**src/rtl/serial_twos_comp_rx.sv**
```systemverilog
// serial_twos_comp_rx: LSB-first serial word receiver giving raw value plus sign/magnitude via serial negation
module serial_twos_comp_rx #(
  parameter int WIDTH = 8
) (
  input  logic             clk,
  input  logic             reset,
  input  logic             x,
  input  logic             x_valid,
  input  logic             sof,
  output logic [WIDTH-1:0] y_raw,
  output logic [WIDTH-1:0] y_mag,
  output logic             y_sign,
  output logic             y_valid,
  output logic             frame_err
);
  localparam int IW = $clog2(WIDTH);
  typedef enum logic {IDLE, SHIFT} state_t;
  state_t state, state_n;
  logic [IW-1:0] count, count_n;
  logic seen_one, seen_one_n, done, err;
  logic [WIDTH-1:0] raw, raw_n, neg, neg_n;
  always_ff @(posedge clk) begin
    if (reset) begin
      state <= IDLE;
      count <= '0;
      seen_one <= 1'b0;
      raw <= '0;
      neg <= '0;
      y_raw <= '0;
      y_mag <= '0;
      y_sign <= 1'b0;
      y_valid <= 1'b0;
      frame_err <= 1'b0;
    end else begin
      state <= state_n;
      count <= count_n;
      seen_one <= seen_one_n;
      raw <= raw_n;
      neg <= neg_n;
      y_valid <= done;
      frame_err <= err;
      if (done) begin
        y_raw <= raw_n;
        y_sign <= x;
        y_mag <= x ? neg_n : raw_n;
      end
    end
  end
  always_comb begin
    state_n = state;
    count_n = count;
    seen_one_n = seen_one;
    raw_n = raw;
    neg_n = neg;
    done = 1'b0;
    err = 1'b0;
    if (x_valid && sof) begin
      err = state == SHIFT;
      raw_n = {{(WIDTH-1){1'b0}}, x};
      neg_n = {{(WIDTH-1){1'b0}}, x};
      seen_one_n = x;
      count_n = IW'(1);
      state_n = SHIFT;
    end else if (x_valid && state == SHIFT) begin
      raw_n[count] = x;
      neg_n[count] = seen_one ? ~x : x;
      seen_one_n = seen_one | x;
      done = count == IW'(WIDTH-1);
      count_n = done ? '0 : count + 1'b1;
      state_n = done ? IDLE : SHIFT;
    end
  end
endmodule

```
**config.mk**
```make
export PLATFORM = asap7
export DESIGN_NAME = serial_twos_comp_rx
export DESIGN_NICKNAME = d
export VERILOG_FILES = /design/src/rtl/serial_twos_comp_rx.sv
export SDC_FILE = /design/constraint.sdc
export NUM_CORES = 1
export LEC_CHECK = 0
export BUFFER_PORTS_ARGS = -buffer_cell BUFx2_ASAP7_75t_R
export CAP_MARGIN = 20
export CORE_AREA = 1 1 9.1 9.3
export CORNER = BC
export DETAILED_ROUTE_END_ITERATION = 16
export DIE_AREA = 0 0 10.1 10.3
export GPL_TIMING_DRIVEN = 0
export PLACE_DENSITY_LB_ADDON = 0.08
export SYNTH_ARGS = -nofsm -noshare
export SYNTH_HDL_FRONTEND = slang
export SYNTH_SLANG_ARGS = --single-unit
```
**constraint.sdc**
```tcl
# times in ps, capacitances in fF
create_clock -name clk -period 410 [get_ports clk]
set_clock_uncertainty 15 [all_clocks]
set_input_delay 41 -clock clk [delete_from_list [all_inputs] [get_ports clk]]
set_output_delay 41 -clock clk [all_outputs]
set_load 3 [all_outputs]
```
==> results.md, run 1 <==
- Post-CTS Setup Bufs: 0
- Sw Pwr: 64.11 uW
- Yosys reg bits: 38
- Most Crowded Layer GR: M2
- FP Rows: 30
- Flop pwr share: 55.5%
- Yosys warnings: 1
- Post-detailed-routing wire length: 522 um
- Status: finished, final reports clean
- Clk pin slew, worst setup/hold paths: 25 ps
- # diodes: 0
- Synth area leader: DFFHQNx1
- Setup TNS Final: 0 ps
- Via count: 1874
- Antenna Nets Post-Route: 0
- Highest Clock Rate: 4627 MHz
- Syn-to-layout area delta: 14.95%
- WHS: 9.744 ps
- WP data required: 425 ps
- Arr. time, crit path: 231 ps
- Router iterations before antenna repair: 3
- Slew Limit Fails: 0
- Initial DRC count: 34
- IR drop worst, VDD: 1.568 mV
- I/O pin total: 24
- Reg2reg path depth: 7
- Period minus WS final: 216.1 ps
- Avg Inst Size Synth: 0.1272 sq um
- M2 usage in global routing: 15.40%
- Netlist cell types: 31
- Syn Nets: 215
- Switching Fraction: 25.06%
- Clock share of power: 35.0%
- Share of cells above drive strength 1: 31.51%
- First-pass GRT wire length: 847 um
- Horiz. Die Dim: 10.10 um
- Inserted Clock Buffers: 5
- Final hold viol count: 0
- Yosys top cell area share: 41.48%
- GR Util M4: 2.468%
- Cell count after synthesis: 210
- Max cap viols: 0
- H-tree Lvls: 2
- Worst-Margin Slew: 55.40 ps
- CTS tree: built
- Fin crit share: 52.72%
- Die Ht: 10.30 um
- RSZ-0062 raised after global routing: no
- CP max FO: 10
- GR Layer Usage M3: 11.85%
- Dpl hpwl: 379.6 um
- Hold Crit Class: input port to flip-flop
- CTS sink count: 38
- Sequential fraction of the synthesis area: 41.48%
- GRT Total Usage: 6.409%
- Primary FF master, synth: DFFHQNx1
- Largest net degree at the start of global routing: 12
- Fill cell count: 363
- Leakage: 19.22 nW
- Final setup fails: 0
- # DRC: 0
- Post-Synthesis Cell Area: 26.71 sq um
- Rel. slew slack: 82.69%
- Top area cells in the synthesized netlist: DFFHQNx1 (41%), INVx1 (5.9%), NOR2x1 (5.2%), AO21x1 (4.6%), NAND2x1 (4.6%)
- CP startpoint kind: flip-flop
- Gp weighted congestion: 0.5203
- Count leader, synth: DFFHQNx1
- Clock Latency Late Sink: 39 ps
- Pint: 191.7 uW
- Vias in the first global route: 1715
- Port Buffer Count: 20
- Top cells by count, synth: DFFHQNx1 (38), INVx1 (36), NOR2x1 (16)
- Root buf cell: BUFx2
- Power Density: 8332 nW/um^2
- Initial Utilization: 40.98%
- Die ar.: 104.0 sq um
- Ys async rst share: 0%
- Routed wire length per instance: 1.752 um
- CP endpoint kind: flip-flop
- Crit path kind: flip-flop to flip-flop
- Clock buffer depth: 2
- Hold-fix buffers, CTS: 0
- Via-per-instance ratio: 6.289
- Grt ovf: 0
- Post_cts resized: 0
- Core Region: 65.17 sq um
- Final layout net count: 242
- Combinational Power Share: 9.5%
- WHS Path Cells: 3
routing by layer:
| layer | up-vias | wire length (um) |
|---|---|---|
| M7 | - | 0 |
| M6 | 0 | 0 |
| M5 | 0 | 13 |
| M4 | 16 | 28 |
| M3 | 58 | 239 |
| M2 | 1033 | 241 |
| M1 | 767 | - |
placed cells by master, fill, tap and decap left out, drive strengths merged, types with 3 or more instances in the layout:
cell	instances
OR2	5
AO21	14
OR4	4
AND3	5
NAND2	15
AND5	5
AND2	4
OA33	3
OA211	8
NOR2	16
INV	37
DFFHQN	38
OAI21	9
BUF	42
OA21	7
OR3	7
OR5	7
worst max-delay path: stages, from the launching register on:
cell	delay [ps]
DFFHQNx1	41
BUFx6f	18
OR3x1	24
OR3x1	23
BUFx6f	16
OR4x1	34
OA33x2	29
OAI21x1	6
metrics by stage:
stage	instances	total power [mW]	area, sq um	setup WS (ps)	util (%)
2_1_floorplan	210	0.1685	26.71	205.4	-
5_1_grt	298	0.2615	30.71	190.6	47.11
4_1_cts	298	0.2568	30.71	196.1	47.11
3_3_place_gp	290	0.1722	29.92	196.3	45.91
6_report	298	0.2558	30.71	193.9	47.11
3_5_place_dp	290	0.1721	29.92	196.7	45.91
power by group through the flow:
stage / registers (mW) / logic [mW] / clock network, mW
6_report: 0.142 / 0.0243 / 0.0894
5_1_grt: 0.142 / 0.0256 / 0.0937
4_1_cts: 0.142 / 0.0244 / 0.0903
3_5_place_dp: 0.148 / 0.0244 / 0
3_3_place_gp: 0.148 / 0.0244 / 0
2_1_floorplan: 0.148 / 0.0209 / 0
sequential cells by signal (all words and copies together) (netlist names):
signal / cells
neg: 7
y_mag: 8
count: 3
seen_one: 1
state: 1
raw: 7
y_raw: 8
y_valid: 1
frame_err: 1
y_sign: 1
logic make-up (layout without fill, tap and decap cells):
group | Yosys count | count (layout) | synth area share (%)
AND/OR/NAND/NOR | 68 | 68 | 24.51
AO/OA/AOI/OAI | 51 | 51 | 21.67
buffers and inverters | 51 | 79 | 11.14
flip-flops | 38 | 38 | 41.48
XOR/XNOR | 2 | 2 | 1.201
cell type report:
type	instances	area, sq um	share of cell area (%)
plain buffers	14	1.327	4.321
clock buffers	8	0.7873	2.564
inverters	37	1.648	5.366
multi-input cells	121	12.66	41.22
flip-flops and latches	38	11.08	36.09
well taps	60	1.750	5.698
repair buffers	20	1.458	4.748
path summary, 6_finish.rpt:
kind,from,slack (ps),end
worst min-delay path,reset,10,y_raw[3]
worst max-delay path,count[2],194,y_mag[1]
worst max register to register,count[2],194,y_mag[1]
worst min register to register,y_raw[2],20,y_raw[2]
Power figures use the tool's default switching activity.
==> inputs of run 2 (changes only) <==
clock period = 194 ps   (was 410 ps; I/O delays follow)
==> run 2 against run 1 <==
The run now ends with setup timing unresolved. Sequential power rose by 110%. Fmax is 8.7% higher. Sequential share of layout area decreased by 0.76 points. Via count is 2.3% higher. Count of clock-buffer cells in the layout decreased by 1. Critical path depth fell by 1.
==> results.md, run 2 (synthesized netlist as in run 1, its figures left out) <==
- CTS sink count: 38
- Most common cell on crit path: OR3x1
- Final layout net count: 250
- Worst path cell trace: OR3x1 > OR3x1 > BUFx6f > OR4x1 > OA33x2 > OAI21x1
- Slack of the critical path: -4.768 ps
- Setup TNS Final: -13.23 ps
- IR drop worst, VDD: 3.437 mV
- Layout Cells excl Fill: 306
- WP data required: 210 ps
- Via-per-instance ratio: 6.265
- Critical Path Max Stage Delay: 43 ps
- Root buf cell: BUFx2
- Min-Delay Endpoint: y_mag[0]
- R2R Setup Slk: -5 ps
- Final setup fails: 3
- GRT Total Usage: 6.577%
- Crit path kind: flip-flop to flip-flop
- CP startpoint kind: flip-flop
- Syn-to-layout area delta: 17.57%
- Routed wire length per instance: 1.716 um
- Dpl hpwl: 379.8 um
- Initial DRC count: 47
- Worst-Margin Slew: 53.39 ps
- Commonest cells after routing, fill and taps aside: BUFx2 (37), DFFHQNx1 (37), INVx1 (35)
- Reg2reg path depth: 6
- Buf/Inv on CP: 1
- Largest net degree at the start of global routing: 13
- Die ar.: 104.0 sq um
- Router iterations before antenna repair: 2
- CP max FO: 7
- Post-detailed-routing wire length: 525 um
- Antenna Nets Post-Route: 0
- First-pass GRT wire length: 869 um
- CTS tree: built
- Post-Place Cells: 290
- RSZ-0062 raised after global routing: yes
- Arr. time, crit path: 215 ps
- Gp weighted congestion: 0.5209
- Grt ovf: 0
- Horiz. Die Dim: 10.10 um
- FP Rows: 30
- Max cap viols: 0
- Leakage: 19.95 nW
- Violated checks: setup timing
- WHS Path Cells: 4
- Clk pin slew, worst setup/hold paths: 28 ps
- Share of cells above drive strength 1: 34.96%
- Status: complete, but fails checks
- Core Region: 65.17 sq um
- Cell count along the critical path: 6
- H-tree Lvls: 2
- Slew Limit Fails: 0
- Period minus WS final: 198.8 ps
- Clock Latency Late Sink: 39 ps
- Hold Crit Class: input port to flip-flop
- CP endpoint kind: flip-flop
- Port Buffer Count: 20
- Worst path slowest cell: DFFHQNx1
- Critical Path Start: count[0]
- Clock buffer depth: 2
- Initial Utilization: 40.98%
- Die Ht: 10.30 um
- Largest regs: y_mag: 8 flops, y_raw: 8 flops
- # diodes: 0
- Power Density: 18060 nW/um^2
- Inserted Clock Buffers: 5
- I/O pin total: 24
- Highest Clock Rate: 5031 MHz
- Final hold viol count: 0
- Post-layout util: 48.19%
- Vias in the first global route: 1773
- Rel. slew slack: 83.32%
- R2r startpoint: count[0]
- Via count: 1917
- Worst r2r dst: y_mag[1]
- Crit path max-delay family: simple AND/OR/NAND/NOR gates
- Fin crit share: 102.5%
- # DRC: 0
- Worst Min Path Start: x
==> run 2: worst max-delay path by stage <==
stage                          end  slack (ps)
final                     y_mag[1]          -5
after global placement    y_mag[1]         -17
after floorplan           y_mag[1]          -8
after global routing      y_mag[2]          -9
after CTS                 y_mag[4]         -12
after detailed placement  y_mag[2]         -15
==> run 2: worst min-delay path, delay by kind of cell <==
| family | cells | cell delay (ps) |
|---|---|---|
| AND/OR/NAND/NOR | 2 | 19 |
| AO/OA/AOI/OAI | 1 | 15 |
| buffers and inverters | 1 | 16 |
==> run 2: layout make-up <==
type	instances	area, sq um
Fill cell	353	33.77
Multi-Input combinational cell	121	12.67
Sequential cell	38	11.10
Timing Repair Buffer	31	2.362
Tap cell	60	1.750
Inverter	37	1.662
Buffer	11	0.9623
Clock buffer	7	0.8311
Clock inverter	1	0.07290
==> run 2: power by group <==
part	internal [mW]	leakage [nW]	switching, mW	total [mW]
sequential	0.298	6.30	0.00221	0.300
clock	0.108	0.723	0.105	0.212
combinational	0.0214	12.9	0.0333	0.0547
==> run 2: metal layers <==
metal / global-route usage [%] / up-vias / routed length (um)
M1: - / 783 / -
M2: 16.53 / 1036 / 241
M3: 11.76 / 81 / 236
M4: 2.189 / 17 / 35
M5: 1.788 / 0 / 11
M6: 0 / 0 / 0
M7: 0 / - / 0
==> run 2: metrics by stage <==
step,hold slack (ps),instance area [sq um],power (mW),setup WS [ps]
after floorplan,19.03,26.71,0.3560,-7.908
after global placement,19.82,29.92,0.3637,-16.53
after detailed placement,20.05,29.92,0.3635,-15.41
after CTS,1.919,31.36,0.5673,-12.47
after global routing,2.630,31.41,0.5818,-9.462
final,3.051,31.41,0.5673,-4.768
==> run 2: timing repair <==
item                                   CTS  global route
hold buffers                             4             0
gates resized for setup                  2             1
pin swaps                                5             4
cloned                                   0             0
endpoints found under the hold margin    5             0
setup buffers                            5             2
setup endpoints to repair               15            18
==> inputs of run 3 (changes only) <==
clock period = 185 ps   (was 194 ps; I/O delays follow)
==> run 3 against run 2 <==
Largest power group unchanged. The run still ends with setup timing unresolved. Critical path depth unchanged. Final area increased by 3.8%. Final cell count increased by 3.3%. Setup slack got worse by 6.7 ps. Global-route usage increased by 0.23 points.
==> results.md, run 3 (synthesized netlist as in run 1, its figures left out) <==
- Gp weighted congestion: 0.5113
- Antenna Nets Post-Route: 0
- Largest regs: y_mag: 8 flops, y_raw: 8 flops
- Fill cell count: 356
- Worst Min Path Start: x_valid
- Via-per-instance ratio: 6.332
- Top layer reached by signal wires: M5
- Core Region: 65.17 sq um
- Via count: 2001
- Reg2reg path depth: 6
- First-pass GRT wire length: 886 um
- Horiz. Die Dim: 10.10 um
- # DRC: 0
- Syn-to-layout area delta: 22.00%
- Clock buffer depth: 2
- Min-Delay Endpoint: count[1]
- Layout Cells excl Fill: 316
- Worst r2r dst: y_mag[2]
- WHS Path Cells: 4
- Clk pin slew, worst setup/hold paths: 24 ps
- RSZ-0062 raised after global routing: yes
- M4 WL: 44 um
- H-tree Lvls: 2
- Total power: 571.0 uW
- Die Ht: 10.30 um
- Hold Crit Class: input port to flip-flop
- Leakage: 21.87 nW
- CTS tree: built
- R2r startpoint: count[2]
- WP data required: 201 ps
- Grt ovf: 0
- Violated checks: setup timing
- Inserted Clock Buffers: 5
- Clock Latency Late Sink: 39 ps
- Post-Place Cells: 290
- Arr. time, crit path: 212 ps
- CTS sink count: 38
- CP max FO: 6
- Slew Limit Fails: 0
- Max cap viols: 0
- Final hold viol count: 0
- Initial DRC count: 47
- Router iterations before antenna repair: 4
- R2R Setup Slk: -12 ps
- Root buf cell: BUFx2
- IR drop worst, VDD: 3.183 mV
- Most common library cell in the layout ignoring fill and taps: BUFx2
- Rel. slew slack: 85.13%
- Crit path kind: flip-flop to flip-flop
- Final layout net count: 260
- I/O pin total: 24
- Routed wire length per instance: 1.747 um
- Final setup fails: 17
- Post-detailed-routing wire length: 552 um
- Dpl hpwl: 381.4 um
- Die ar.: 104.0 sq um
- Fin crit share: 106.2%
- Port Buffer Count: 20
- FP Rows: 30
- CP startpoint kind: flip-flop
- Share of cells above drive strength 1: 38.28%
- Initial Utilization: 40.98%
- # diodes: 0
- Period minus WS final: 196.5 ps
- Wl on M2: 223 um
- CP endpoint kind: flip-flop
- Worst-Margin Slew: 47.58 ps
- Commonest cells after routing, fill and taps aside: BUFx2 (38), DFFHQNx1 (37), INVx1 (34)
- Slack of the critical path: -11.51 ps
- M3 wire len: 269 um
- Largest net degree at the start of global routing: 12
- Power Density: 17520 nW/um^2
- Vias in the first global route: 1800
- Status: complete, but fails checks
- GRT Total Usage: 6.806%
- Highest Clock Rate: 5089 MHz
-- run 3: cell count changes in the layout (fill, tap and decap cells not counted), sizes merged --
cell,before,now
BUF,49,59
INV,38,37
NOR2,16,17
-- run 3: layout make-up --
| type | instances | area [sq um] | share of cell area [%] |
|---|---|---|---|
| Timing Repair Buffer | 40 | 3.295 | 10.11 |
| Tap cell | 60 | 1.750 | 5.369 |
| Inverter | 37 | 1.677 | 5.145 |
| Buffer | 11 | 1.021 | 3.132 |
| Multi-Input combinational cell | 122 | 12.96 | 39.78 |
| Sequential cell | 38 | 11.10 | 34.05 |
| Clock buffer | 8 | 0.7873 | 2.416 |
-- run 3: what timing repair did --
action,4_1_cts,5_1_grt
hold buffers,3,3
endpoints found under the hold margin,5,3
gates resized for setup,8,3
endpoints found under the setup margin,20,25
pin swaps,9,6
cloned,1,0
setup buffers,10,4
-- run 3: worst max-delay path: stages (launching register included) --
cell and delay, ps:
DFFHQNx1 44, OR3x1 25, OR3x1 23, BUFx6f 15, OR4x1 29, OA33x2 29
OAI21x1 6
-- run 3: power breakdown --
part	internal, mW	switching, mW
combinational	0.0237	0.0366
clock	0.0927	0.103
sequential	0.312	0.00229
total	0.429	0.142
-- run 3: worst max-delay path by stage --
| stage | from | to | cells after the start |
|---|---|---|---|
| global placement | count[2] | y_mag[2] | 7 |
| CTS | count[2] | y_mag[2] | 7 |
| detailed placement | count[2] | y_mag[2] | 7 |
| floorplan | count[2] | y_mag[1] | 7 |
| finish | count[2] | y_mag[2] | 6 |
| global route | count[0] | y_mag[1] | 6 |
-- run 3: per-layer routing --
| metal | global-route usage, % | up-vias |
|---|---|---|
| M1 | - | 804 |
| M2 | 15.55 | 1084 |
| M3 | 13.17 | 92 |
| M4 | 2.627 | 21 |
| M5 | 1.867 | 0 |
| M6 | 0 | 0 |
| M7 | 0 | - |
-- run 3: metrics by stage --
step / TNS [ps] / setup slack [ps] / hold slack, ps / util, % / area, sq um
2_1_floorplan: -133.0 / -16.91 / 19.44 / - / 26.71
6_report: -105.3 / -11.51 / 4.878 / 50.00 / 32.59
5_1_grt: -194.7 / -15.37 / 3.135 / 50.00 / 32.59
3_5_place_dp: -323.5 / -24.38 / 20.48 / 45.91 / 29.92
3_3_place_gp: -328.1 / -25.52 / 20.34 / 45.91 / 29.92
4_1_cts: -194.2 / -19.82 / 0.01744 / 49.19 / 32.06
